Note: the PDK is modified. The flow below ran on ASAP7 with modified .lib files, in which the cells' delays, pin capacitances and power were randomly rescaled. The results are therefore not those of the original ASAP7. The other PDK files (.lef, .gds, wire RC) are unchanged.

## src/rtl/spi_slave_core_pkg.sv

```systemverilog
// -----------------------------------------------------------------------------
// spi_slave_core_pkg
// Shared definitions for the SPI slave endpoint:
//   - FSM state encoding (IDLE / ACTIVE)
//   - bit positions of cpol/cpha inside the latched 2-bit mode register
//   - default byte shifted out on miso when the TX buffer is empty
//   - helpers that turn raw sck rise/fall pulses into sample/shift strobes
// -----------------------------------------------------------------------------
package spi_slave_core_pkg;

    typedef enum logic {
        ST_IDLE   = 1'b0,
        ST_ACTIVE = 1'b1
    } state_t;

    localparam int MODE_CPHA_BIT = 0;
    localparam int MODE_CPOL_BIT = 1;

    localparam logic [7:0] DEFAULT_FILL_BYTE = 8'hFF;

    // Leading edge is rising for cpol=0 and falling for cpol=1.
    // Data is sampled on the leading edge when cpha=0, else on the trailing one.
    function automatic logic sample_edge(input logic cpol, input logic cpha,
                                         input logic rise, input logic fall);
        logic lead;
        logic trail;
        lead  = cpol ? fall : rise;
        trail = cpol ? rise : fall;
        return cpha ? trail : lead;
    endfunction

    // The shift edge is always the edge that is not the sample edge.
    function automatic logic shift_edge(input logic cpol, input logic cpha,
                                        input logic rise, input logic fall);
        logic lead;
        logic trail;
        lead  = cpol ? fall : rise;
        trail = cpol ? rise : fall;
        return cpha ? lead : trail;
    endfunction

endpackage

```

## src/rtl/spi_slave_core_if.sv

```systemverilog
// -----------------------------------------------------------------------------
// spi_slave_core_if
// Bundles every non-clock/reset signal of the SPI slave endpoint.
//   SPI pins  : sck_i, ssn_i, mosi_i (in), miso_o, miso_oe_o (out)
//   Mode      : cpol_i, cpha_i (sampled by the slave only while idle)
//   RX port   : rx_data_o, rx_valid_o, rx_ready_i, rx_ovf_o
//   TX port   : tx_data_i, tx_valid_i, tx_ready_o, tx_udf_o
//   Status    : busy_o (slave FSM is ACTIVE)
// Handshakes: a transfer happens on a clk_i edge where valid & ready are both
// high. RX: the slave holds rx_data_o/rx_valid_o until accepted. TX: the
// producer holds tx_data_i/tx_valid_i until tx_ready_o is seen high.
// Modports: slave = the endpoint, master = whoever drives pins and ports.
// -----------------------------------------------------------------------------
interface spi_slave_core_if #(
    parameter int DATA_WIDTH = 8
);
    logic                  cpol_i;
    logic                  cpha_i;
    logic                  sck_i;
    logic                  ssn_i;
    logic                  mosi_i;
    logic                  miso_o;
    logic                  miso_oe_o;
    logic [DATA_WIDTH-1:0] rx_data_o;
    logic                  rx_valid_o;
    logic                  rx_ready_i;
    logic                  rx_ovf_o;
    logic [DATA_WIDTH-1:0] tx_data_i;
    logic                  tx_valid_i;
    logic                  tx_ready_o;
    logic                  tx_udf_o;
    logic                  busy_o;

    modport slave (
        input  cpol_i, cpha_i, sck_i, ssn_i, mosi_i,
        input  rx_ready_i, tx_data_i, tx_valid_i,
        output miso_o, miso_oe_o, rx_data_o, rx_valid_o, rx_ovf_o,
        output tx_ready_o, tx_udf_o, busy_o
    );

    modport master (
        output cpol_i, cpha_i, sck_i, ssn_i, mosi_i,
        output rx_ready_i, tx_data_i, tx_valid_i,
        input  miso_o, miso_oe_o, rx_data_o, rx_valid_o, rx_ovf_o,
        input  tx_ready_o, tx_udf_o, busy_o
    );

endinterface

```

## src/rtl/spi_slave_core_sync.sv

```systemverilog
// -----------------------------------------------------------------------------
// spi_slave_core_sync
// STAGES-deep single-bit synchroniser for an asynchronous input pin.
//   i_clk  : destination clock
//   i_rst  : asynchronous reset, active-high; all stages load RESET_VAL
//   i_d    : asynchronous input
//   o_q    : synchronised output (last stage)
// -----------------------------------------------------------------------------
module spi_slave_core_sync #(
    parameter int   STAGES    = 2,
    parameter logic RESET_VAL = 1'b0
) (
    input  logic i_clk,
    input  logic i_rst,
    input  logic i_d,
    output logic o_q
);

    logic [STAGES-1:0] r_sync;

    always_ff @(posedge i_clk or posedge i_rst) begin
        if (i_rst) begin
            r_sync <= {STAGES{RESET_VAL}};
        end else begin
            r_sync <= {r_sync[STAGES-2:0], i_d};
        end
    end

    assign o_q = r_sync[STAGES-1];

endmodule

```

## src/rtl/spi_slave_core.sv

```systemverilog
// -----------------------------------------------------------------------------
// spi_slave_core
// SPI slave endpoint, oversampling sck/ssn/mosi in the clk_i domain.
// Supports all four CPOL/CPHA modes, MSB first, DATA_WIDTH-bit frames.
//   clk_i, rst_i : system clock (>= 4x sck), asynchronous active-high reset
//   bus (slave)  : SPI pins, mode inputs, RX valid/ready port with overflow
//                  pulse, TX 1-deep buffer with underflow pulse, busy status
// Received frames go to a single holding register (overwritten on overflow).
// Frames are transmitted from a 1-deep TX buffer, or FILL_BYTE when empty.
// DATA_WIDTH must be at least 3.
// -----------------------------------------------------------------------------
module spi_slave_core
    import spi_slave_core_pkg::*;
#(
    parameter int                    DATA_WIDTH  = 8,
    parameter int                    SYNC_STAGES = 2,
    parameter logic [DATA_WIDTH-1:0] FILL_BYTE   = DATA_WIDTH'(DEFAULT_FILL_BYTE)
) (
    input  logic            clk_i,
    input  logic            rst_i,
    spi_slave_core_if.slave bus
);

    localparam int CNT_W = $clog2(DATA_WIDTH);
    localparam logic [CNT_W-1:0] LAST_BIT = CNT_W'(DATA_WIDTH - 1);

    // Synchronised pins
    logic w_sck_s;
    logic w_ssn_s;
    logic w_mosi_s;

    spi_slave_core_sync #(.STAGES(SYNC_STAGES), .RESET_VAL(1'b0)) u_sync_sck (
        .i_clk (clk_i),
        .i_rst (rst_i),
        .i_d   (bus.sck_i),
        .o_q   (w_sck_s)
    );

    // ssn resets to "deselected" so reset release never looks like a select
    // unless the pin really is low.
    spi_slave_core_sync #(.STAGES(SYNC_STAGES), .RESET_VAL(1'b1)) u_sync_ssn (
        .i_clk (clk_i),
        .i_rst (rst_i),
        .i_d   (bus.ssn_i),
        .o_q   (w_ssn_s)
    );

    spi_slave_core_sync #(.STAGES(SYNC_STAGES), .RESET_VAL(1'b0)) u_sync_mosi (
        .i_clk (clk_i),
        .i_rst (rst_i),
        .i_d   (bus.mosi_i),
        .o_q   (w_mosi_s)
    );

    // Registers
    state_t                r_state;
    logic [1:0]            r_mode;
    logic                  r_sck_d;
    logic                  r_ssn_d;
    logic                  r_rise;
    logic                  r_fall;
    logic                  r_mosi_d;
    logic [CNT_W-1:0]      r_bit_cnt;
    logic [DATA_WIDTH-2:0] r_rx_sr;
    logic [DATA_WIDTH-1:0] r_rx_data;
    logic                  r_rx_valid;
    logic                  r_rx_ovf;
    logic [DATA_WIDTH-1:0] r_tx_sr;
    logic [DATA_WIDTH-1:0] r_tx_buf;
    logic                  r_tx_full;
    logic                  r_tx_udf;

    // Combinational
    state_t                w_state_nxt;
    logic                  w_busy;
    logic                  w_miso_oe;
    logic                  w_cpol;
    logic                  w_cpha;
    logic                  w_ssn_fall;
    logic                  w_sel;
    logic                  w_sample;
    logic                  w_shift;
    logic                  w_enter;
    logic                  w_leave;
    logic                  w_complete;
    logic                  w_reload;
    logic                  w_tx_wr;
    logic [DATA_WIDTH-1:0] w_rx_byte;

    assign w_cpol     = r_mode[MODE_CPOL_BIT];
    assign w_cpha     = r_mode[MODE_CPHA_BIT];
    assign w_ssn_fall = r_ssn_d & ~w_ssn_s;
    assign w_sel      = (r_state == ST_ACTIVE) & ~w_ssn_s;

    // r_rise/r_fall are one cycle behind w_sck_s; r_mosi_d is delayed by the
    // same amount so the sampled bit lines up with its sck edge.
    assign w_sample   = w_sel & sample_edge(w_cpol, w_cpha, r_rise, r_fall);
    assign w_shift    = w_sel & shift_edge(w_cpol, w_cpha, r_rise, r_fall);
    assign w_enter    = (r_state == ST_IDLE) & w_ssn_fall;
    assign w_leave    = (r_state == ST_ACTIVE) & w_ssn_s;
    assign w_complete = w_sample & (r_bit_cnt == LAST_BIT);
    assign w_rx_byte  = {r_rx_sr, r_mosi_d};

    // A shift edge with bit_cnt==0 is the frame boundary in both phases:
    // cpha=1 it is the first leading edge of a frame, cpha=0 it is the
    // trailing edge after the last sample. cpha=0 also needs the MSB on miso
    // before the first sck edge, hence the extra load on select.
    assign w_reload   = (w_enter & ~w_cpha) | (w_shift & (r_bit_cnt == '0));
    assign w_tx_wr    = bus.tx_valid_i & ~r_tx_full;

    // FSM state register
    always_ff @(posedge clk_i or posedge rst_i) begin
        if (rst_i) begin
            r_state <= ST_IDLE;
        end else begin
            r_state <= w_state_nxt;
        end
    end

    // FSM next state and state-decoded outputs
    always_comb begin
        w_state_nxt = r_state;
        w_busy      = 1'b0;
        w_miso_oe   = 1'b0;
        case (r_state)
            ST_IDLE: begin
                if (w_ssn_fall) begin
                    w_state_nxt = ST_ACTIVE;
                end
            end
            ST_ACTIVE: begin
                w_busy    = 1'b1;
                w_miso_oe = 1'b1;
                if (w_ssn_s) begin
                    w_state_nxt = ST_IDLE;
                end
            end
            default: begin
                w_state_nxt = ST_IDLE;
            end
        endcase
    end

    // Datapath
    always_ff @(posedge clk_i or posedge rst_i) begin
        if (rst_i) begin
            r_mode     <= '0;
            r_sck_d    <= 1'b0;
            r_ssn_d    <= 1'b1;
            r_rise     <= 1'b0;
            r_fall     <= 1'b0;
            r_mosi_d   <= 1'b0;
            r_bit_cnt  <= '0;
            r_rx_sr    <= '0;
            r_rx_data  <= '0;
            r_rx_valid <= 1'b0;
            r_rx_ovf   <= 1'b0;
            r_tx_sr    <= '0;
            r_tx_buf   <= '0;
            r_tx_full  <= 1'b0;
            r_tx_udf   <= 1'b0;
        end else begin
            r_sck_d  <= w_sck_s;
            r_ssn_d  <= w_ssn_s;
            r_rise   <= w_sck_s & ~r_sck_d;
            r_fall   <= ~w_sck_s & r_sck_d;
            r_mosi_d <= w_mosi_s;
            r_rx_ovf <= 1'b0;
            r_tx_udf <= 1'b0;

            // Mode may only change between selects.
            if (r_state == ST_IDLE) begin
                r_mode[MODE_CPOL_BIT] <= bus.cpol_i;
                r_mode[MODE_CPHA_BIT] <= bus.cpha_i;
            end

            // Bit counter and receive shift register; a deselect throws away
            // any partial frame.
            if (w_enter || w_leave) begin
                r_bit_cnt <= '0;
                r_rx_sr   <= '0;
            end else if (w_sample) begin
                r_rx_sr   <= w_rx_byte[DATA_WIDTH-2:0];
                r_bit_cnt <= w_complete ? '0 : r_bit_cnt + CNT_W'(1);
            end

            // RX holding register: a new byte wins over a same-cycle accept.
            if (w_complete) begin
                r_rx_data  <= w_rx_byte;
                r_rx_valid <= 1'b1;
                r_rx_ovf   <= r_rx_valid & ~bus.rx_ready_i;
            end else if (r_rx_valid && bus.rx_ready_i) begin
                r_rx_valid <= 1'b0;
            end

            // Transmit shift register
            if (w_reload) begin
                if (r_tx_full) begin
                    r_tx_sr <= r_tx_buf;
                end else begin
                    r_tx_sr  <= FILL_BYTE;
                    r_tx_udf <= 1'b1;
                end
            end else if (w_enter) begin
                // cpha=1: nothing is presented until the first shift edge.
                r_tx_sr <= '0;
            end else if (w_shift) begin
                r_tx_sr <= {r_tx_sr[DATA_WIDTH-2:0], 1'b0};
            end

            // TX buffer: writes only land while empty, so a same-cycle reload
            // sees the old (empty) state and the new byte waits for the next.
            if (w_tx_wr) begin
                r_tx_buf  <= bus.tx_data_i;
                r_tx_full <= 1'b1;
            end else if (w_reload && r_tx_full) begin
                r_tx_full <= 1'b0;
            end
        end
    end

    assign bus.miso_o     = (r_state == ST_ACTIVE) ? r_tx_sr[DATA_WIDTH-1] : 1'b0;
    assign bus.miso_oe_o  = w_miso_oe;
    assign bus.busy_o     = w_busy;
    assign bus.rx_data_o  = r_rx_data;
    assign bus.rx_valid_o = r_rx_valid;
    assign bus.rx_ovf_o   = r_rx_ovf;
    assign bus.tx_ready_o = ~r_tx_full;
    assign bus.tx_udf_o   = r_tx_udf;

endmodule
```

## src/flat_wrapper.sv

```systemverilog
// flat-port wrapper written by rule: the top's interface ports become plain ports
module spi_slave_core_flat import spi_slave_core_pkg::*;
#(
    parameter int                    DATA_WIDTH  = 8,
    parameter int                    SYNC_STAGES = 2,
    parameter logic [DATA_WIDTH-1:0] FILL_BYTE   = DATA_WIDTH'(DEFAULT_FILL_BYTE)
)
  (clk_i, rst_i, bus_cpol_i, bus_cpha_i, bus_sck_i, bus_ssn_i, bus_mosi_i, bus_rx_ready_i, bus_tx_data_i, bus_tx_valid_i, bus_miso_o, bus_miso_oe_o, bus_rx_data_o, bus_rx_valid_o, bus_rx_ovf_o, bus_tx_ready_o, bus_tx_udf_o, bus_busy_o);
  spi_slave_core_if #(.DATA_WIDTH(DATA_WIDTH)) bus_i ();
  input  logic clk_i;
  input  logic rst_i;
  input wire logic [$bits(bus_i.cpol_i)-1:0] bus_cpol_i;
  input wire logic [$bits(bus_i.cpha_i)-1:0] bus_cpha_i;
  input wire logic [$bits(bus_i.sck_i)-1:0] bus_sck_i;
  input wire logic [$bits(bus_i.ssn_i)-1:0] bus_ssn_i;
  input wire logic [$bits(bus_i.mosi_i)-1:0] bus_mosi_i;
  input wire logic [$bits(bus_i.rx_ready_i)-1:0] bus_rx_ready_i;
  input wire logic [$bits(bus_i.tx_data_i)-1:0] bus_tx_data_i;
  input wire logic [$bits(bus_i.tx_valid_i)-1:0] bus_tx_valid_i;
  output wire logic [$bits(bus_i.miso_o)-1:0] bus_miso_o;
  output wire logic [$bits(bus_i.miso_oe_o)-1:0] bus_miso_oe_o;
  output wire logic [$bits(bus_i.rx_data_o)-1:0] bus_rx_data_o;
  output wire logic [$bits(bus_i.rx_valid_o)-1:0] bus_rx_valid_o;
  output wire logic [$bits(bus_i.rx_ovf_o)-1:0] bus_rx_ovf_o;
  output wire logic [$bits(bus_i.tx_ready_o)-1:0] bus_tx_ready_o;
  output wire logic [$bits(bus_i.tx_udf_o)-1:0] bus_tx_udf_o;
  output wire logic [$bits(bus_i.busy_o)-1:0] bus_busy_o;
  assign bus_i.cpol_i = bus_cpol_i;
  assign bus_i.cpha_i = bus_cpha_i;
  assign bus_i.sck_i = bus_sck_i;
  assign bus_i.ssn_i = bus_ssn_i;
  assign bus_i.mosi_i = bus_mosi_i;
  assign bus_i.rx_ready_i = bus_rx_ready_i;
  assign bus_i.tx_data_i = bus_tx_data_i;
  assign bus_i.tx_valid_i = bus_tx_valid_i;
  assign bus_miso_o = bus_i.miso_o;
  assign bus_miso_oe_o = bus_i.miso_oe_o;
  assign bus_rx_data_o = bus_i.rx_data_o;
  assign bus_rx_valid_o = bus_i.rx_valid_o;
  assign bus_rx_ovf_o = bus_i.rx_ovf_o;
  assign bus_tx_ready_o = bus_i.tx_ready_o;
  assign bus_tx_udf_o = bus_i.tx_udf_o;
  assign bus_busy_o = bus_i.busy_o;
  spi_slave_core #(.DATA_WIDTH(DATA_WIDTH), .SYNC_STAGES(SYNC_STAGES), .FILL_BYTE(FILL_BYTE)) u_core (.clk_i(clk_i), .rst_i(rst_i), .bus(bus_i));
endmodule
```

## config.mk

```make
export PLATFORM = asap7
export DESIGN_NAME = spi_slave_core_flat
export DESIGN_NICKNAME = d
export VERILOG_FILES = /design/src/rtl/spi_slave_core_pkg.sv /design/src/rtl/spi_slave_core_if.sv /design/src/rtl/spi_slave_core_sync.sv /design/src/rtl/spi_slave_core.sv /design/src/flat_wrapper.sv
export SDC_FILE = /design/constraint.sdc
export NUM_CORES = 1
export LEC_CHECK = 0
export BUFFER_PORTS_ARGS = -buffer_cell BUFx2_ASAP7_75t_R
export CORE_AREA = 1 1 10 9.3
export CORNER = TC
export CTS_BUF_LIST = BUFx16f_ASAP7_75t_R
export DETAILED_ROUTE_END_ITERATION = 12
export DIE_AREA = 0 0 11 10.3
export PLACE_DENSITY = 0.69
export SLEW_MARGIN = 40
export SYNTH_ARGS = -nofsm -noshare
export SYNTH_HDL_FRONTEND = slang
export SYNTH_HIERARCHICAL = 1
export SYNTH_MINIMUM_KEEP_SIZE = 0
export SYNTH_SLANG_ARGS = --single-unit
export TC_NLDM_LIB_FILES = /design/modified/asap7sc7p5t_AO_RVT_TT_nldm_211120.lib /design/modified/asap7sc7p5t_INVBUF_RVT_TT_nldm_220122.lib /design/modified/asap7sc7p5t_OA_RVT_TT_nldm_211120.lib /design/modified/asap7sc7p5t_SIMPLE_RVT_TT_nldm_211120.lib /design/modified/asap7sc7p5t_SEQ_RVT_TT_nldm_220123.lib
```

## constraint.sdc

```tcl
# times in ps, capacitances in fF
create_clock -name clk_i -period 460 [get_ports clk_i]
set_input_delay 23 -clock clk_i [delete_from_list [all_inputs] [get_ports clk_i]]
set_output_delay 23 -clock clk_i [all_outputs]
set_load 0.5 [all_outputs]
```

## asap7_excerpts/config.mk

```make
# Excerpt of asap7/config.mk
# The design's config.mk overrides what is set with ?=.
export DONT_USE_CELLS          = *x1p*_ASAP7* *xp*_ASAP7*
export DONT_USE_CELLS          += SDF* ICG*
export IO_PLACER_H             ?= M4
export IO_PLACER_V             ?= M5
export MIN_ROUTING_LAYER       ?= M2
export MIN_CLK_ROUTING_LAYER   ?= M4
export MAX_ROUTING_LAYER       ?= M7
```

## asap7_excerpts/tech.lef

```lef
# Excerpt of asap7/lef/asap7_tech_1x_201209.lef
LAYER M2
  TYPE ROUTING ;
  DIRECTION HORIZONTAL ;
  WIDTH 0.018 ;
  PITCH 0.045 0.036 ;
END M2
LAYER M3
  TYPE ROUTING ;
  DIRECTION VERTICAL ;
  PITCH 0.036 ;
  WIDTH 0.018 ;
END M3
LAYER M4
  TYPE ROUTING ;
  DIRECTION HORIZONTAL ;
  PITCH 0.048 ;
  WIDTH 0.024 ;
END M4
LAYER M5
  TYPE ROUTING ;
  DIRECTION VERTICAL ;
  PITCH 0.048 ;
  WIDTH 0.024 ;
END M5
LAYER M6
  TYPE ROUTING ;
  DIRECTION HORIZONTAL ;
  PITCH 0.064 ;
  WIDTH 0.032 ;
END M6
LAYER M7
  TYPE ROUTING ;
  DIRECTION VERTICAL ;
  PITCH 0.064 ;
  WIDTH 0.032 ;
  TYPE ROUTING ;
  DIRECTION VERTICAL ;
END M7
# Excerpt of asap7/lef/asap7sc7p5t_28_R_1x_220121a.lef
SITE asap7sc7p5t
  CLASS CORE ;
  SIZE 0.054 BY 0.270 ;
END asap7sc7p5t
```

## asap7_excerpts/setRC.tcl

```tcl
# Excerpt of asap7/setRC.tcl
# kohm/um and fF/um, for estimates until the routed wires are extracted.
set_layer_rc -layer M2 -resistance 4.62311E-02 -capacitance 1.84542E-01
set_layer_rc -layer M3 -resistance 3.63251E-02 -capacitance 1.53955E-01
set_layer_rc -layer M4 -resistance 2.03083E-02 -capacitance 1.89434E-01
set_layer_rc -layer M5 -resistance 1.93005E-02 -capacitance 1.71593E-01
set_layer_rc -layer M6 -resistance 1.18619E-02 -capacitance 1.76146E-01
set_layer_rc -layer M7 -resistance 1.25311E-02 -capacitance 1.47030E-01
set_wire_rc -signal -resistance 3.23151E-02 -capacitance 1.73323E-01
set_wire_rc -clock -resistance 5.13971E-02 -capacitance 1.44549E-01
```

## asap7_excerpts/modified/cells.lib

```liberty
/* modified .lib: these are not the original PDK's values */
/* Excerpt of the modified library that the flow read. It holds, for a selection of cell families,
   the type with the most instances after synthesis. It also covers part of the worst setup path
   after synthesis. Some of that path's arcs have their delay table, with only the index points near
   the path's slews and loads. Where several tables fit an arc's edges, the slowest sets its delay;
   tables that set no delay on this path are left out. The other tables are samples, cut to their
   first index points. All files have the units and conditions of the first. Other cells, attributes
   and tables are omitted. */
/* /design/modified/asap7sc7p5t_AO_RVT_TT_nldm_211120.lib (modified) */
library (asap7sc7p5t_AO_RVT_TT_nldm_211120) {
  delay_model : table_lookup;
  capacitive_load_unit (1,ff);
  leakage_power_unit : "1pW";
  time_unit : "1ps";
  voltage_unit : "1V";
  input_threshold_pct_fall : 50;
  input_threshold_pct_rise : 50;
  nom_voltage : 0.7;
  output_threshold_pct_fall : 50;
  output_threshold_pct_rise : 50;
  slew_lower_threshold_pct_fall : 10;
  slew_lower_threshold_pct_rise : 10;
  slew_upper_threshold_pct_fall : 90;
  slew_upper_threshold_pct_rise : 90;
  lu_table_template (delay_template_7x7_x1) {
    variable_1 : input_net_transition;
    variable_2 : total_output_net_capacitance;
  }
  cell (AO21x1_ASAP7_75t_R) {
    area : 0.08748;
    leakage_power () {
      value : 87.3598;
    }
    pin (Y) {
      direction : output;
      function : "(A1 * A2) + (B)";
      timing () {
        related_pin : "A1";
        timing_sense : positive_unate;
        timing_type : combinational;
        cell_rise (delay_template_7x7_x1) {
          index_1 ("5, 10");
          index_2 ("0.72, 1.44");
          values ( \
            "10.2654, 12.2802", \
            "10.9475, 12.9613" \
          );
        }
      }
    }
    pin (A1) {
      direction : input;
      capacitance : 0.500422;
      rise_capacitance : 0.500422;
      fall_capacitance : 0.492731;
    }
    pin (A2) {
      direction : input;
      capacitance : 0.513018;
      rise_capacitance : 0.513018;
      fall_capacitance : 0.512649;
    }
    pin (B) {
      direction : input;
      capacitance : 0.513663;
      rise_capacitance : 0.508059;
      fall_capacitance : 0.513663;
    }
  }
}
/* /design/modified/asap7sc7p5t_INVBUF_RVT_TT_nldm_220122.lib (modified) */
library (asap7sc7p5t_INVBUF_RVT_TT_nldm_211120) {
  lu_table_template (delay_template_7x7_x1) {
    variable_1 : input_net_transition;
    variable_2 : total_output_net_capacitance;
  }
  cell (BUFx12f_ASAP7_75t_R) {
    area : 0.26244;
    pin (Y) {
      direction : output;
      function : "A";
      timing () {
        related_pin : "A";
        timing_sense : positive_unate;
        timing_type : combinational;
        cell_fall (delay_template_7x7_x1) {
          index_1 ("5, 10");
          index_2 ("5.76, 11.52, 23.04");
          values ( \
            "9.10174, 10.4236, 12.6287", \
            "10.148, 11.4734, 13.6894" \
          );
        }
      }
    }
    pin (A) {
      direction : input;
      capacitance : 1.73373;
      rise_capacitance : 1.73373;
      fall_capacitance : 1.73264;
    }
  }
  cell (BUFx3_ASAP7_75t_R) {
    area : 0.08748;
    leakage_power () {
      value : 81.8544;
    }
    pin (Y) {
      direction : output;
      function : "A";
    }
    pin (A) {
      direction : input;
      capacitance : 0.465897;
      rise_capacitance : 0.465897;
      fall_capacitance : 0.465879;
    }
  }
  cell (INVx1_ASAP7_75t_R) {
    area : 0.04374;
    leakage_power () {
      value : 22.5099;
    }
    pin (Y) {
      direction : output;
      function : "!A";
      timing () {
        related_pin : "A";
        timing_sense : negative_unate;
        timing_type : combinational;
        cell_rise (delay_template_7x7_x1) {
          index_1 ("5, 10");
          index_2 ("0.72, 1.44");
          values ( \
            "5.18036, 7.38094", \
            "6.52452, 8.71193" \
          );
        }
      }
    }
    pin (A) {
      direction : input;
      capacitance : 0.452547;
      rise_capacitance : 0.452547;
      fall_capacitance : 0.452342;
    }
  }
}
/* /design/modified/asap7sc7p5t_OA_RVT_TT_nldm_211120.lib (modified) */
library (asap7sc7p5t_OA_RVT_TT_nldm_211120) {
  lu_table_template (delay_template_7x7_x1) {
    variable_1 : input_net_transition;
    variable_2 : total_output_net_capacitance;
  }
  power_lut_template (power_template_7x7_x1) {
    variable_1 : input_transition_time;
    variable_2 : total_output_net_capacitance;
  }
  cell (OA211x2_ASAP7_75t_R) {
    area : 0.11664;
    pin (Y) {
      direction : output;
      function : "(A1 * B * C) + (A2 * B * C)";
      timing () {
        related_pin : "C";
        timing_sense : positive_unate;
        timing_type : combinational;
        when : "(A1 * !A2 * B)";
        cell_rise (delay_template_7x7_x1) {
          index_1 ("10, 20");
          index_2 ("1.44, 2.88");
          values ( \
            "16.696, 19.1466", \
            "17.7935, 20.2387" \
          );
        }
      }
    }
    pin (A1) {
      direction : input;
      capacitance : 0.409997;
      rise_capacitance : 0.405823;
      fall_capacitance : 0.409997;
    }
    pin (A2) {
      direction : input;
      capacitance : 0.434203;
      rise_capacitance : 0.433987;
      fall_capacitance : 0.434203;
    }
    pin (B) {
      direction : input;
      capacitance : 0.330802;
      rise_capacitance : 0.330802;
      fall_capacitance : 0.325541;
    }
    pin (C) {
      direction : input;
      capacitance : 0.339741;
      rise_capacitance : 0.339741;
      fall_capacitance : 0.332519;
    }
  }
  cell (OA21x2_ASAP7_75t_R) {
    area : 0.10206;
    leakage_power () {
      value : 129.81;
    }
    pin (Y) {
      direction : output;
      function : "(A1 * B) + (A2 * B)";
      internal_power () {
        related_pin : "B";
        when : "(!A1 * A2)";
        rise_power (power_template_7x7_x1) {
          index_1 ("5, 10, 20");
          index_2 ("1.44, 2.88, 5.76");
          values ( \
            "0.178497, 0.187123, 0.195875", \
            "0.174692, 0.183058, 0.192033", \
            "0.170392, 0.174264, 0.184012" \
          );
        }
      }
    }
    pin (A1) {
      direction : input;
      capacitance : 0.465935;
      rise_capacitance : 0.459602;
      fall_capacitance : 0.465935;
    }
    pin (A2) {
      direction : input;
      capacitance : 0.491308;
      rise_capacitance : 0.490496;
      fall_capacitance : 0.491308;
    }
    pin (B) {
      direction : input;
      capacitance : 0.481029;
      rise_capacitance : 0.481029;
      fall_capacitance : 0.474693;
    }
  }
}
/* /design/modified/asap7sc7p5t_SIMPLE_RVT_TT_nldm_211120.lib (modified) */
library (asap7sc7p5t_SIMPLE_RVT_TT_nldm_211120) {
  lu_table_template (delay_template_7x7_x1) {
    variable_1 : input_net_transition;
    variable_2 : total_output_net_capacitance;
  }
  power_lut_template (power_template_7x7_x1) {
    variable_1 : input_transition_time;
    variable_2 : total_output_net_capacitance;
  }
  cell (AND2x2_ASAP7_75t_R) {
    area : 0.08748;
    leakage_power () {
      value : 97.3609;
    }
    pin (Y) {
      direction : output;
      function : "(A * B)";
      timing () {
        related_pin : "B";
        timing_sense : positive_unate;
        timing_type : combinational;
        cell_fall (delay_template_7x7_x1) {
          index_1 ("5, 10, 20");
          index_2 ("1.44, 2.88");
          values ( \
            "12.1649, 14.1453", \
            "13.2467, 15.2381", \
            "15.5984, 17.5769" \
          );
        }
      }
    }
    pin (A) {
      direction : input;
      capacitance : 0.367328;
      rise_capacitance : 0.367328;
      fall_capacitance : 0.357278;
    }
    pin (B) {
      direction : input;
      capacitance : 0.400005;
      rise_capacitance : 0.399779;
      fall_capacitance : 0.400005;
    }
  }
  cell (NAND2x1_ASAP7_75t_R) {
    area : 0.08748;
    leakage_power () {
      value : 37.4066;
    }
    pin (Y) {
      direction : output;
      function : "(!A) + (!B)";
      internal_power () {
        related_pin : "B";
        rise_power (power_template_7x7_x1) {
          index_1 ("5, 10");
          index_2 ("0.72, 1.44");
          values ( \
            "0.122154, 0.127013", \
            "0.117348, 0.121155" \
          );
        }
      }
    }
    pin (A) {
      direction : input;
      capacitance : 0.980281;
      rise_capacitance : 0.980281;
      fall_capacitance : 0.944431;
    }
    pin (B) {
      direction : input;
      capacitance : 0.980428;
      rise_capacitance : 0.978955;
      fall_capacitance : 0.980428;
    }
  }
  cell (NAND2x2_ASAP7_75t_R) {
    area : 0.1458;
    pin (Y) {
      direction : output;
      function : "(!A) + (!B)";
      timing () {
        related_pin : "B";
        timing_sense : negative_unate;
        timing_type : combinational;
        cell_rise (delay_template_7x7_x1) {
          index_1 ("5, 10, 20");
          index_2 ("1.44, 2.88, 5.76");
          values ( \
            "7.27469, 9.89187, 14.9442", \
            "8.75075, 11.3438, 16.339", \
            "11.4332, 14.3814, 19.3812" \
          );
        }
      }
    }
    pin (A) {
      direction : input;
      capacitance : 1.90283;
      rise_capacitance : 1.90283;
      fall_capacitance : 1.82906;
    }
    pin (B) {
      direction : input;
      capacitance : 2.01912;
      rise_capacitance : 2.01776;
      fall_capacitance : 2.01912;
    }
  }
  cell (NOR2x1_ASAP7_75t_R) {
    area : 0.08748;
    leakage_power () {
      value : 35.287;
    }
    pin (Y) {
      direction : output;
      function : "(!A * !B)";
      timing () {
        related_pin : "A";
        timing_sense : negative_unate;
        timing_type : combinational;
        cell_rise (delay_template_7x7_x1) {
          index_1 ("5, 10, 20");
          index_2 ("0.72, 1.44");
          values ( \
            "8.9263, 11.6247", \
            "10.3724, 13.0921", \
            "12.6685, 15.6948" \
          );
        }
      }
    }
    pin (A) {
      direction : input;
      capacitance : 0.771047;
      rise_capacitance : 0.742082;
      fall_capacitance : 0.771047;
    }
    pin (B) {
      direction : input;
      capacitance : 0.783229;
      rise_capacitance : 0.783229;
      fall_capacitance : 0.781327;
    }
  }
  cell (OR3x1_ASAP7_75t_R) {
    area : 0.08748;
    leakage_power () {
      value : 81.9928;
    }
    pin (Y) {
      direction : output;
      function : "(A) + (B) + (C)";
      timing () {
        related_pin : "B";
        timing_sense : positive_unate;
        timing_type : combinational;
        cell_fall (delay_template_7x7_x1) {
          index_1 ("5, 10");
          index_2 ("0.72, 1.44, 2.88");
          values ( \
            "14.8123, 16.7558, 19.9514", \
            "15.4281, 17.3643, 20.5708" \
          );
        }
      }
    }
    pin (A) {
      direction : input;
      capacitance : 0.461377;
      rise_capacitance : 0.461377;
      fall_capacitance : 0.459741;
    }
    pin (B) {
      direction : input;
      capacitance : 0.431388;
      rise_capacitance : 0.42256;
      fall_capacitance : 0.431388;
    }
    pin (C) {
      direction : input;
      capacitance : 0.431611;
      rise_capacitance : 0.421959;
      fall_capacitance : 0.431611;
    }
  }
  cell (TIEHIx1_ASAP7_75t_R) {
    area : 0.04374;
    leakage_power () {
      value : 0.657625;
    }
    pin (H) {
      direction : output;
      function : "1";
    }
  }
  cell (XNOR2x2_ASAP7_75t_R) {
    area : 0.16038;
    pin (Y) {
      direction : output;
      function : "(A * B) + (!A * !B)";
      timing () {
        related_pin : "A";
        timing_sense : negative_unate;
        timing_type : combinational;
        when : "!B";
        cell_fall (delay_template_7x7_x1) {
          index_1 ("20, 40");
          index_2 ("1.44, 2.88");
          values ( \
            "25.0505, 27.4007", \
            "28.0802, 30.4335" \
          );
        }
      }
    }
    pin (A) {
      direction : input;
      capacitance : 0.826757;
      rise_capacitance : 0.823134;
      fall_capacitance : 0.826757;
    }
    pin (B) {
      direction : input;
      capacitance : 0.799296;
      rise_capacitance : 0.799296;
      fall_capacitance : 0.710404;
    }
  }
  cell (XOR2x1_ASAP7_75t_R) {
    area : 0.17496;
    leakage_power () {
      value : 95.1491;
    }
    pin (Y) {
      direction : output;
      function : "(A * !B) + (!A * B)";
    }
    pin (A) {
      direction : input;
      capacitance : 1.29115;
      rise_capacitance : 1.29115;
      fall_capacitance : 1.27736;
    }
    pin (B) {
      direction : input;
      capacitance : 1.29419;
      rise_capacitance : 1.29419;
      fall_capacitance : 1.25868;
    }
  }
}
/* /design/modified/asap7sc7p5t_SEQ_RVT_TT_nldm_220123.lib (modified) */
library (asap7sc7p5t_SEQ_RVT_TT_nldm_220123) {
  lu_table_template (delay_template_7x7) {
    variable_1 : input_net_transition;
    variable_2 : total_output_net_capacitance;
  }
  power_lut_template (passive_power_template_7x1) {
    variable_1 : input_transition_time;
  }
  cell (DFFASRHQNx1_ASAP7_75t_R) {
    area : 0.37908;
    leakage_power () {
      value : 225.073;
    }
    pin (QN) {
      direction : output;
      function : "IQN";
      timing () {
        related_pin : "CLK";
        timing_sense : non_unate;
        timing_type : rising_edge;
        cell_rise (delay_template_7x7) {
          index_1 ("5, 10, 20");
          index_2 ("2.88, 5.76, 11.52");
          values ( \
            "58.5014, 71.1978, 93.0483", \
            "60.0574, 72.7546, 94.6053", \
            "63.0845, 75.7773, 97.6464" \
          );
        }
      }
    }
    pin (CLK) {
      direction : input;
      capacitance : 0.333287;
      rise_capacitance : 0.333287;
      fall_capacitance : 0.331989;
      internal_power () {
        when : "(!D * !RESETN * !SETN * !QN)";
        rise_power (passive_power_template_7x1) {
          index_1 ("5, 10");
          values ( \
            "0.237642, 0.235056" \
          );
        }
      }
    }
    pin (D) {
      direction : input;
      capacitance : 0.404409;
      rise_capacitance : 0.404409;
      fall_capacitance : 0.402304;
    }
    pin (RESETN) {
      direction : input;
      capacitance : 0.532649;
      rise_capacitance : 0.532649;
      fall_capacitance : 0.530873;
    }
    pin (SETN) {
      direction : input;
      capacitance : 0.777204;
      rise_capacitance : 0.775613;
      fall_capacitance : 0.777204;
    }
    ff (IQN,IQNN) {
      clear : "!SETN";
      clocked_on : "CLK";
      next_state : "!D";
      preset : "!RESETN";
    }
  }
}
```

The following results are with the modified .lib, not the original.
# == The excerpt's cells in the synthesized netlist ==
# synth_cells_by_type
lib_cell,n,area_um2
DFFASRHQNx1,52,19.712
NAND2x1,41,3.587
INVx1,31,1.356
OA21x2,27,2.756
AO21x1,8,0.700
OA211x2,7,0.816
BUFx3,7,0.612
OR3x1,6,0.525
AND2x2,4,0.350
TIEHIx1,4,0.175
BUFx12f,2,0.525
XOR2x1,2,0.350
NOR2x1,2,0.175
XNOR2x2,1,0.160
NAND2x2,1,0.146
types not in the excerpt (16),40,4.301
all cells,235,36.246

# == Slew, load and delay along the worst setup path after synthesis ==
# Ideal clock, no wire load.
# synth_path_start
path_type,flip-flop to flip-flop
launch_clk_at_ps,0.0
# synth_arcs
lib_cell,pins,edges,in_slew_ps,output_load_fF,cell_delay_ps,t_out_ps
DFFASRHQNx1,CLK -> QN,rise -> rise,0.0,3.09,57.9,57.9
XNOR2x2,A -> Y,rise -> fall,37.0,0.83,26.6,84.5
AND2x2,B -> Y,fall -> fall,6.6,1.23,12.2,96.7
OR3x1,B -> Y,fall -> fall,6.0,0.89,15.4,112.1
BUFx6f,A -> Y,fall -> fall,7.1,7.62,11.2,123.4
BUFx12f,A -> Y,fall -> fall,7.5,7.12,9.9,133.3
NAND2x2,B -> Y,fall -> rise,5.3,0.34,5.4,138.7
OA211x2,C -> Y,rise -> rise,12.1,0.89,16.0,154.7
BUFx6f,A -> Y,rise -> rise,7.1,0.40,7.5,162.1
# synth_capture
arrival_ps,162.1
required_time_ps,444.0
path_slack_ps,281.8

The following results are with the modified .lib, not the original.
==> impl_results.md <==
* Drt drc at 0
* Die Span X at 11 µm
* Worst rel slew slack at 62.6%
* Total CTS buffers at 5
* Fraction of layout cells with a size suffix above 1 at 31.4%
* # rows at 30
* Post-synth ARST share at 100%
* Layout Skew at 1.87 ps
* Largest net degree at the start of global routing at 47
* Worst Path Max Fanout at 19
* Mapped cell area at 36.2 µm²
* Die area at 113 µm²
* Final WL at 485 µm
* Worst IR drop on VDD at 2.34 mV
* Most numerous cell in the Yosys netlist: DFFASRHQNx1
* Placeable core area at 72.6 µm²
* Reg-to-reg slack, setup at 239 ps
* Pwr Total at 0.346 mW
* Max-cap violation count at 0
* Status: completed
* Max Clk Rate at 4520 MHz
* Avg WL per Cell at 1.31 µm
* Dpl cells at 357
* Crit share post-route at 48.1%
* TritonCTS clock tree: built
* Clock sink total at 52
* Combinational share of power at 22.1%
* Post-synthesis sequential area ratio at 54.4%
* Syn Inst Count at 235
* CP startpoint kind: flip-flop
* R2R Path End: u_core/bus.rx_data_o[4]
* GP Congestion at 0.513
* Min-Delay Path Class: input pin to async pin
* Antenna cells at 0
* Endpoints failing setup at 0
* HPWL Detailed at 349 µm
* Ys flop type: DFFASRHQNx1
* Crit path capture type: flip-flop
* Iteration count of the initial detailed-routing pass at 4
* Hold Vio Cnt, Final at 0
* IO Port Bufs at 31
* Routed length on M4 at 52 µm
* Number of global-route vias before repair at 1969
* Post-CTS Setup Inserts at 0
* Worst Max-Slew Pin Slew at 120 ps
* Initial DRC count at 37
* CP endpoint: u_core/bus.rx_data_o[4]
* Power per Cell Area at 8170 nW/µm²
* Switching Fraction at 27.2%
* Synth cell types at 31
* Synth top area share at 54.4%
* Clock Power Share at 37.6%
* Vias per cell at 5.73
* Critical Path Start: u_core/r_mode[0]
* RSZ-0062 raised after global routing: no
* Minimum clock period at 221 ps
* Tot GR Track Use at 5.49%
* Initial core utilization at 49.9%
* Leak at 17.3 nW
* DR vias at 2114
* # IOs at 32
* Int Pwr at 0.252 mW
* Clk slew on worst S/H paths at 7 ps
* Leading area contributor after synthesis: DFFASRHQNx1
* Area Overhead vs Synth at 17.0%
* CP Data Arrival Time at 226 ps
* Clock tree buffer depth at 2
* WL M3 at 222 µm
* Level count of the clock H-tree at 2
* Die height at 10.3 µm
* Max-slew violations at 0
* Switching power total at 0.0941 mW
* R2R depth at 5
* Required @ worst endpoint at 465 ps
* Syn Area/Cell at 0.154 µm²
* M2 WL at 199 µm
* Root buffer cell: BUFx16f
* GR Overflow Total at 0
* Post-synth top cells: DFFASRHQNx1, NAND2x1, INVx1, OA21x2, INVx4
* Setup tns final at 0 ps
* Worst r2r src: u_core/r_mode[0]
* Synth area leaders: DFFASRHQNx1, NAND2x1, OA21x2
* DRT antenna net count at 0
* Synth Register Bits at 52
* Nets at 325
* Post-Layout Cell Count at 369
* Clk Latency, worst-skew pair at 22 ps
* First-pass GRT wire length at 837 µm
* Syn. warnings at 36
* Setup Crit Path Kind: flip-flop to flip-flop
* Flop pwr share at 40.3%
flip-flops by register name, indices dropped and copies added (netlist names), 2 cells and up:
register                   cells
u_core/bus.rx_data_o           8
u_core/r_tx_buf                8
u_core/r_tx_sr                 8
u_core/r_rx_sr                 7
u_core/r_bit_cnt               3
u_core/r_mode                  2
u_core/u_sync_mosi/r_sync      2
u_core/u_sync_sck/r_sync       2
u_core/u_sync_ssn/r_sync       2
stage by stage:
stage	cell area (µm²)	hold slack, ps	setup slack, ps	util (%)
2_1_floorplan	38.3	1.77	282	-
3_3_place_gp	40.3	18.1	245	55.5
3_5_place_dp	40.3	18.8	242	55.5
4_1_cts	42.4	4.00	240	58.4
5_1_grt	42.4	3.26	232	58.4
6_report	42.4	4.29	239	58.4
cells by family after synthesis:
group | after synthesis | synth area share, %
AO/OA/AOI/OAI | 54 | 15.7
XOR/XNOR | 3 | 1.41
buffers and inverters | 58 | 11.7
flip-flops | 52 | 54.4
other | 4 | 0.483
AND/OR/NAND/NOR | 64 | 16.3
layout make-up:
cell class / instances / area [µm²]
tie: 52 / 2.27
sequential: 52 / 19.7
clock buffer: 5 / 1.60
tap: 60 / 1.75
multi-input combinational: 121 / 12.1
inverter: 41 / 2.22
timing repair buffer: 35 / 2.55
clock inverter: 3 / 0.190
fill: 400 / 30.2
critical path, cell delays in order (launching register included):
cell         delay (ps)
DFFASRHQNx1          80
XNOR2x2              30
AND2x2               13
OR4x1                47
NAND2x1              18
OA21x2               13
power by group through the flow:
stage / Combinational (mW) / Clock [mW] / Sequential, mW
global placement: 0.0751 / 0 / 0.141
global route: 0.0824 / 0.135 / 0.141
floorplan: 0.0752 / 0 / 0.137
CTS: 0.0771 / 0.132 / 0.140
detailed placement: 0.0759 / 0 / 0.141
finish: 0.0766 / 0.130 / 0.140
cell usage in the layout (no fill, tap or decap), types with 3 or more instances in the layout:
| master | instances |
|---|---|
| BUFx2 | 35 |
| INVx2 | 3 |
| TIEHIx1 | 52 |
| AO32x1 | 7 |
| OR3x1 | 6 |
| OA211x2 | 7 |
| INVx1 | 31 |
| OAI21x1 | 3 |
| INVx4 | 10 |
| DFFASRHQNx1 | 52 |
| AO21x1 | 8 |
| NAND2x1 | 41 |
| BUFx16f | 5 |
| AND3x1 | 3 |
| OA21x2 | 27 |
| AND2x2 | 4 |
per-layer routing:
layer	part of all wire (%)	track usage (%)	up-vias
M1	-	-	825
M2	41	12.9	1173
M3	46	9.91	104
M4	11	2.75	12
M5	2.3	1.67	0
M6	0	0	0
M7	0	0	-
what timing repair did:
action,4_1_cts,5_1_grt
hold buffers,4,0
resized for setup,0,0
endpoints found under the hold margin,9,0
worst min path at each step:
stage / depth (start not counted) / to
6_report: 3 / u_core/u_sync_ssn/r_sync[0]
5_1_grt: 3 / u_core/u_sync_ssn/r_sync[0]
4_1_cts: 3 / u_core/u_sync_ssn/r_sync[0]
3_5_place_dp: 2 / u_core/u_sync_ssn/r_sync[0]
3_3_place_gp: 2 / u_core/u_sync_ssn/r_sync[0]
2_1_floorplan: 1 / u_core/u_sync_ssn/r_sync[0]
No activity file was read; power rests on OpenSTA's default activity.
